## src/rtl/btn_debounce.sv

```systemverilog
// btn_debounce: 2-flop synchronizer plus per-bit stable-count filter for
// push buttons and slide switches. Each bit also produces one-clock
// rise/fall pulses and a sticky held flag that software clears via clr.
// The filter advances only on the sample strobe; the synchronizer runs
// every clock.
module btn_debounce #(
  parameter int WIDTH  = 21,
  parameter int STABLE = 4
) (
  input  logic             clk,
  input  logic             reset,
  input  logic             tick,
  input  logic [WIDTH-1:0] din,
  input  logic [WIDTH-1:0] clr,
  output logic [WIDTH-1:0] dout,
  output logic [WIDTH-1:0] rise,
  output logic [WIDTH-1:0] fall,
  output logic [WIDTH-1:0] held,
  output logic             changed
);

  localparam int CW = $clog2(STABLE + 1);
  localparam logic [CW-1:0] LAST = CW'(STABLE - 1);

  logic [WIDTH-1:0] s1;
  logic [WIDTH-1:0] s2;
  logic [CW-1:0]    cnt [WIDTH];
  logic [WIDTH-1:0] accept;
  logic [WIDTH-1:0] rise_d;
  logic [WIDTH-1:0] fall_d;

  // Two-stage synchronizer for the asynchronous pad levels.
  always_ff @(posedge clk or posedge reset) begin
    if (reset) begin
      s1 <= '0;
      s2 <= '0;
    end else begin
      s1 <= din;
      s2 <= s1;
    end
  end

  // A bit is accepted on the STABLE-th consecutive differing tick.
  always_comb begin
    accept = '0;
    for (int i = 0; i < WIDTH; i++) begin
      accept[i] = tick && (s2[i] != dout[i]) && (cnt[i] == LAST);
    end
  end

  // accept implies s2 differs from dout, so s2 alone gives the direction.
  assign rise_d = accept & s2;
  assign fall_d = accept & ~s2;

  // Per-bit run counters; any matching sample restarts the run.
  always_ff @(posedge clk or posedge reset) begin
    if (reset) begin
      for (int i = 0; i < WIDTH; i++) cnt[i] <= '0;
    end else if (tick) begin
      for (int i = 0; i < WIDTH; i++) begin
        if (s2[i] == dout[i]) begin
          cnt[i] <= '0;
        end else if (cnt[i] == LAST) begin
          cnt[i] <= '0;
        end else begin
          cnt[i] <= cnt[i] + CW'(1);
        end
      end
    end
  end

  // Registered outputs; held set takes priority over clr.
  always_ff @(posedge clk or posedge reset) begin
    if (reset) begin
      dout    <= '0;
      rise    <= '0;
      fall    <= '0;
      held    <= '0;
      changed <= 1'b0;
    end else begin
      dout    <= dout ^ accept;
      rise    <= rise_d;
      fall    <= fall_d;
      held    <= rise_d | (held & ~clr);
      changed <= |(rise_d | fall_d);
    end
  end

endmodule
```

## config.mk

```make
export PLATFORM = asap7
export DESIGN_NAME = btn_debounce
export DESIGN_NICKNAME = d
export VERILOG_FILES = /design/src/rtl/btn_debounce.sv
export SDC_FILE = /design/constraint.sdc
export NUM_CORES = 1
export LEC_CHECK = 0
export BUFFER_PORTS_ARGS = -buffer_cell BUFx4_ASAP7_75t_R
export CELL_PAD_IN_SITES_DETAIL_PLACEMENT = 1
export CELL_PAD_IN_SITES_GLOBAL_PLACEMENT = 1
export CORE_UTILIZATION = 40
export CORNER = BC
export CTS_BUF_LIST = BUFx4_ASAP7_75t_R BUFx8_ASAP7_75t_R
export DETAILED_ROUTE_END_ITERATION = 7
export PLACE_DENSITY = 0.72
export SYNTH_ARGS = -nofsm -noshare
export SYNTH_HDL_FRONTEND = slang
export SYNTH_SLANG_ARGS = --single-unit
```

## constraint.sdc

```tcl
# times in ps, capacitances in fF
create_clock -name clk -period 780 [get_ports clk]
set_clock_uncertainty 5 [all_clocks]
set_input_delay 156 -clock clk [delete_from_list [all_inputs] [get_ports clk]]
set_output_delay 156 -clock clk [all_outputs]
set_load 2 [all_outputs]
```

# == Yosys cells after proc, flatten, opt, wreduce, memory -nomap -nowiden ==
# Cells that the tools add are included.
# W data, S select, Z words.
# op_classes
addsub,21
n_eq_ne,63
n_mux,42
n_bitwise,8
reduce_logical,43
# ops
cell,count
$mux W3,42
$add A3 B1 Y3 const B,21
$and A21 B21 Y21,3
$eq A3 B2 Y1 const B,21
$logic_and A1 B1 Y1,42
$not A21 Y21,2
$or A21 B21 Y21,2
$eq A1 B1 Y1,21
$ne A1 B1 Y1,21
$reduce_or A21 Y1,1
$xor A21 B21 Y21,1
# word_totals
ff_bits,190
inputBits,45
output_inout_bits,85
word_cells,205

# == Longest topological paths before layout ==
# Gate-level depths: netlist of run 1.
# depth
depth_word,6
ltp_mapped,6

# == Least setup slack after synthesis of run 1 ==
# No wires, ideal clock.
# synth_path
path_kind,input-to-reg
start,in tick
end,reg changed
setup_time_ps,5.6
arrival_time_ps,268.3
path_slack_ps,501.1
stages,6
path_cell_list,BUFx6f BUFx12f AND4x2 AO22x2 OR4x1 OR3x2
# synth_between
elab_chain_cells,5
word_cells_on_any_way,46
classes_between,bitwise (3); reduce/logical (43)
# synth_rtl
item,line,text
"start, declared",12,"input logic tick,"
$logic_and A1 B1 Y1 (2 in series),47,accept[i] = tick && (s2[i] != dout[i]) && (cnt[i] == LAST);
"$and A21 B21 Y21, on equally long branches","52, 53",
$or A21 B21 Y21 (*),85,changed <= |(rise_d | fall_d);
$reduce_or A21 Y1 (*),85,
"end signal, assigned",85,
"end, declared",19,output logic changed
# Every way passes the cells marked *; elsewhere a longest branch is shown, timed or not.
# A chain may end at the register's enable or synchronous reset.

# == Final worst setup path of run 1 ==
# layout_path
start,reg dout[8]
end,out dout[8]
# layout_rtl
item,line,text
"start, declared",15,"output logic [WIDTH-1:0] dout,"
"start signal, assigned",81,dout <= dout ^ accept;
# No word-level cell between the ends.

==> flow_metrics.tcl, run 1 <==
set metrics [dict create \
    initial_core_util_pct 40.9 \
    clk_pin_slew_worst_paths_ps 19 \
    cts.sinks 190 \
    grt_max_degree 105 \
    max_cap_viol_count 0 \
    seq_area_um2 72.0 \
    cts_resized 0 \
    hold-worst-slack_ps 21.7 \
    fmax_ghz 3.23 \
    fillers 1819 \
    vias_per_cell 5.99 \
    rrSetupSlack_ps 605 \
    n_antenna_cell 0 \
    die_x_um 18.8 \
    synth.most_common_cell "INVx1" \
    nNetsFinal 1078 \
    max_slew_margin_pct 18.1 \
    ys_types 20 \
    cp_top_family "flip-flops" \
    fin_crit_sh_pct 39.7 \
    synth_warnings 1 \
    cp_data_arrival_time_ps 149 \
    yosysTopAreaCellShare_pct 64.1 \
    synth_area_um2 112 \
    critPathLaunchType "flip-flop" \
    ant_nets 0 \
    synth_common_cells "212 x INVx1, 190 x DFFASRHQNx1, 80 x OA21x2, 63 x AO21x1, 50 x AND3x1" \
    num_rows 61 \
    cellLeakagePower_uw 0.0633 \
    ios 130 \
    min_path_type "reg2reg" \
    total_power_uw 1040 \
    cts_tree "done" \
    worstSetupPathType "reg2out" \
    synthToLayoutAreaGrowth_pct 26.4 \
    multi_input_area_um2 29.7 \
    required_ps 619 \
    crit_path_max_fanout 3 \
    synth_top_area_cell "DFFASRHQNx1" \
    synthCells 706 \
    setup_viol 0 \
    hpwl_mm 1.39 \
    async_reset_ff_share_pct 100 \
    die_h_um 18.8 \
    gr-usage-all-layers_pct 7.05 \
    crit_slowest_cell "DFFASRHQNx1" \
    ys_ff_latch 190 \
    syn_avg_cell_area_um2 0.159 \
    drive_gt1_share_pct 27.6 \
    instances_no_fill 1168 \
    cts_setup_buffers 0 \
    setup-tns-final_ps 0 \
    yosysSeqAreaShare_pct 64.1 \
    cp_slowest_stage_delay_ps 50 \
    ir_worst_vdd_uv 2250 \
    synth_area_leaders "DFFASRHQNx1 64%, INVx1 8.3%, OA21x2 7.3%" \
    h-tree-depth 4 \
    final-max-slew-violation-count 0 \
    crit_chain "INVx1 -> BUFx4" \
    cts_made_buffers 17 \
    io_buffers 129 \
    hold_viol 0 \
    period_minus_slack_ps 310 \
    clockRootBuffer "BUFx4" \
    detailed_place.area_um2 136 \
    power_density_nw_per_um2 7300 \
    max-clock-path-buffers 2 \
    status "finished clean" \
    grt_pass1_vias 6927 \
    grt_overflow_total 0 \
    grt_pass1_wl_mm 3.22 \
    tightest_slew_ps 262 \
    place_inst 1136 \
    postLayoutCellArea_um2 142 \
    place.gp.congestion 0.532 \
    finalWirelength_mm 1.95 \
    die_area_um2 352 \
    vias 7000 \
    firstDrtPassIters 3 \
    path_buf_inv 2 \
    drt_first_iter_violations 126 \
    drc 0 \
    insertion_delay_ps 62 \
    worstSetupEndpointType "primary output" \
    synth_ff_type "DFFASRHQNx1" \
    cts_hold_buf 0 \
    core_area_um2 275 \
    post_drt_wl_per_cell_um 1.67 \
    rsz0062_at_grt "false" \
]
==> path summary, 6_finish.rpt <==
path / from / to / depth (start not counted)
worst max register to register: s2[18]$_DFF_PP0_ / changed$_DFF_PP0_ / 4
worst min register to register: s1[19]$_DFF_PP0_ / s2[19]$_DFF_PP0_ / 1
worst max-delay path: dout[8]$_DFF_PP0_ / dout[8] / 2
min in group asynchronous: reset / held[12]$_DFF_PP0_ / 2
worst min-delay path: s1[19]$_DFF_PP0_ / s2[19]$_DFF_PP0_ / 1
max in group asynchronous: reset / s1[17]$_DFF_PP0_ / 3
==> power by group <==
part	total (µW)	switching (µW)	internal (µW)
sequential	414	53.1	361
combinational	352	159	193
clock	271	148	122
total	1040	360	676
==> cell usage in the layout, fill, tap and decap left out <==
master	n
INVx1	211
DFFASRHQNx1	190
TIEHIx1	190
BUFx4	130
OA21x2	80
AO21x1	63
AND3x1	50
AND4x2	21
NAND2x1	21
XOR2x2	21
BUFx8	18
AND4x1	17
AO22x1	12
INVx5	6
CKINVDCx6p67	4
OR3x1	2
INVx3	2
INVx2	1
AO22x2	1
OR4x1	1
AO222x2	1
OR3x2	1
INVx4	1
CKINVDCx5p33	1
BUFx6f	1
==> state kept, by name, indices dropped and copies added (netlist names) <==
register / flops
s1: 21
dout: 21
s2: 21
changed: 1
rise: 21
fall: 21
cnt: 63
held: 21
==> layer usage <==
| layer | up-vias | global-route usage (%) | wire (µm) |
|---|---|---|---|
| M7 | - | 0 | 0 |
| M6 | 0 | 0 | 0 |
| M5 | 0 | 2.39 | 73 |
| M4 | 83 | 3.08 | 165 |
| M3 | 276 | 14.1 | 958 |
| M2 | 3969 | 15.2 | 755 |
| M1 | 2672 | - | - |
==> cell type report <==
cell class,count,area share (%)
timing repair buffer,130,9.37
clock buffer,19,2.29
sequential,190,50.7
clock inverter,13,1.76
inverter,213,6.59
tap,122,2.50
tie,190,5.85
multi-input combinational,291,20.9
==> metrics by stage <==
stage	setup WS [ps]	utilization (%)
2_1_floorplan	260	-
3_3_place_gp	428	49.6
3_5_place_dp	425	49.6
4_1_cts	466	51.7
5_1_grt	460	51.7
6_report	470	51.7
==> worst reg2reg max path: cells and delay by family (launching register included) <==
kind,cells,stage delay (ps)
AO/OA/AOI/OAI,1,30
XOR/XNOR,1,31
flip-flops,1,54
AND/OR/NAND/NOR,2,48
==> logic make-up (layout without fill, tap and decap cells) <==
group,after synthesis,in the layout,synth area share [%]
other,1,190,0.0389
buffers and inverters,224,375,9.42
XOR/XNOR,21,21,3.00
AND/OR/NAND/NOR,113,113,9.59
flip-flops,190,190,64.1
AO/OA/AOI/OAI,157,157,13.9
Power figures use the tool's default switching activity.
==> run 2, diff against run 1 <==
Clock period 780 ps to 320 ps, I/O delays scaled along.
==> run 2 against run 1 <==
Against the previous run:
- sequential power rose by 140%
- die area unchanged
- utilization grew 0.56 points
- register-to-register slack worse by 460 ps
==> flow_metrics.tcl, run 2 (same netlist as run 1, synthesis figures left out) <==
set metrics [dict create \
    status "finished clean" \
    clockRootBuffer "BUFx4" \
    rrSetupSlack_ps 147 \
    setup_viol 0 \
    fin_crit_sh_pct 68.3 \
    core_area_um2 275 \
    crit_chain "INVx1 -> BUFx4" \
    tightest_slew_ps 137 \
    power_density_nw_per_um2 17400 \
    wl_m4_um 177 \
    setup-tns-final_ps 0 \
    wirelength_m2_um 756 \
    final_cell_mix "211 x INVx1, 190 x DFFASRHQNx1, 190 x TIEHIx1, 130 x BUFx4, 80 x OA21x2" \
    synthToLayoutAreaGrowth_pct 27.8 \
    cellLeakagePower_uw 0.0644 \
    reg2reg_depth 5 \
    worstHoldEndpoint "s1[1]$_DFF_PP0_" \
    vias_per_cell 6.01 \
    cts_made_buffers 17 \
    cts_setup_buffers 0 \
    required_ps 251 \
    h-tree-depth 4 \
    vias 7166 \
    ant_nets 0 \
    gr-usage-all-layers_pct 7.16 \
    place.gp.congestion 0.523 \
    die_area_um2 352 \
    min_from "din[1]" \
    critPathLaunchType "flip-flop" \
    crit_path_max_fanout 3 \
    fmax_ghz 4.57 \
    die_x_um 18.8 \
    max_cap_viol_count 0 \
    wl_m3_um 975 \
    initial_core_util_pct 40.9 \
    die_h_um 18.8 \
    final-max-slew-violation-count 0 \
    cp_slowest_stage_delay_ps 50 \
    grt_overflow_total 0 \
    drive_gt1_share_pct 29.3 \
    top_register "cnt" \
    cp_top_family "flip-flops" \
    reg2reg_to "changed$_DFF_PP0_" \
    cp_data_arrival_time_ps 150 \
    grt_pass1_wl_mm 3.27 \
    hold_depth 2 \
    cts.sinks 190 \
    period_minus_slack_ps 219 \
    postLayoutCoreUtil_pct 52.2 \
    firstDrtPassIters 4 \
    n_antenna_cell 0 \
    num_rows 61 \
    largest_register_ff_count 63 \
    clk_pin_slew_worst_paths_ps 18 \
    max_slew_margin_pct 57.3 \
    insertion_delay_ps 62 \
    finalWirelength_mm 1.98 \
    ios 130 \
    drc 0 \
    crit_slowest_cell "DFFASRHQNx1" \
    io_buffers 129 \
    cts_tree "done" \
    hold_viol 0 \
    final_common_cell "INVx1" \
    post_drt_wl_per_cell_um 1.66 \
    min_path_type "in2reg" \
    r2r_start "cnt[30]$_DFFE_PP0P_" \
    drt_first_iter_violations 139 \
    worstSetupPathType "reg2out" \
    hpwl_mm 1.44 \
    grt_max_degree 65 \
    nNetsFinal 1104 \
    hold-worst-slack_ps 11.0 \
    grt_pass1_vias 7028 \
    worstSetupEndpointType "primary output" \
    cts_resized 0 \
    rsz0062_at_grt "false" \
    max-clock-path-buffers 2 \
    path_buf_inv 2 \
    ir_worst_vdd_uv 7650 \
]
## run 2: per-layer routing
layer / part of all wire [%] / track usage, %
M7: 0 / 0
M6: 0 / 0
M5: 3.5 / 2.42
M4: 8.9 / 2.92
M3: 49 / 14.0
M2: 38 / 16.1
## run 2: repair_timing
item                                   in CTS  in global routing
endpoints found under the hold margin      17                  4
hold buffers                               17                  4
setup endpoints to repair                   0                  0
## run 2: layout make-up
cell class | count | area (µm²)
clock buffers | 18 | 3.08
clock inverters | 13 | 2.11
fillers | 1845 | 131
inverters | 213 | 9.37
multi-input cells | 291 | 29.7
flip-flops and latches | 190 | 72.0
well taps | 122 | 3.56
tie cells | 190 | 8.31
repair buffers | 156 | 15.4
## run 2: how the worst max path moves through the flow
| stage | end | cells past startpoint | start | slack, ps |
|---|---|---|---|---|
| floorplan | changed$_DFF_PP0_ | 1 | reset | 76 |
| global placement | changed$_DFF_PP0_ | 5 | tick | 80 |
| CTS | dout[16] | 2 | dout[16]$_DFF_PP0_ | 98 |
| detailed placement | changed$_DFF_PP0_ | 5 | tick | 80 |
| global route | dout[16] | 2 | dout[16]$_DFF_PP0_ | 92 |
| finish | dout[16] | 2 | dout[16]$_DFF_PP0_ | 101 |
## run 2: where the power goes
part / leakage, µW / switching [µW] / internal (µW) / total (µW)
Clock: 0.00365 / 347 / 279 / 625
Combinational: 0.0399 / 391 / 475 / 866
Sequential: 0.0208 / 128 / 879 / 1010
## run 2: stage by stage
step           worst slack [ps]  area [µm²]  total power, µW  std cells
2_1_floorplan              76.3         121             1670        895
3_3_place_gp               80.4         137             1880       1141
3_5_place_dp               80.4         137             1890       1141
4_1_cts                    97.7         143             2510       1189
5_1_grt                    91.8         144             2590       1193
6_report                    101         144             2500       1193
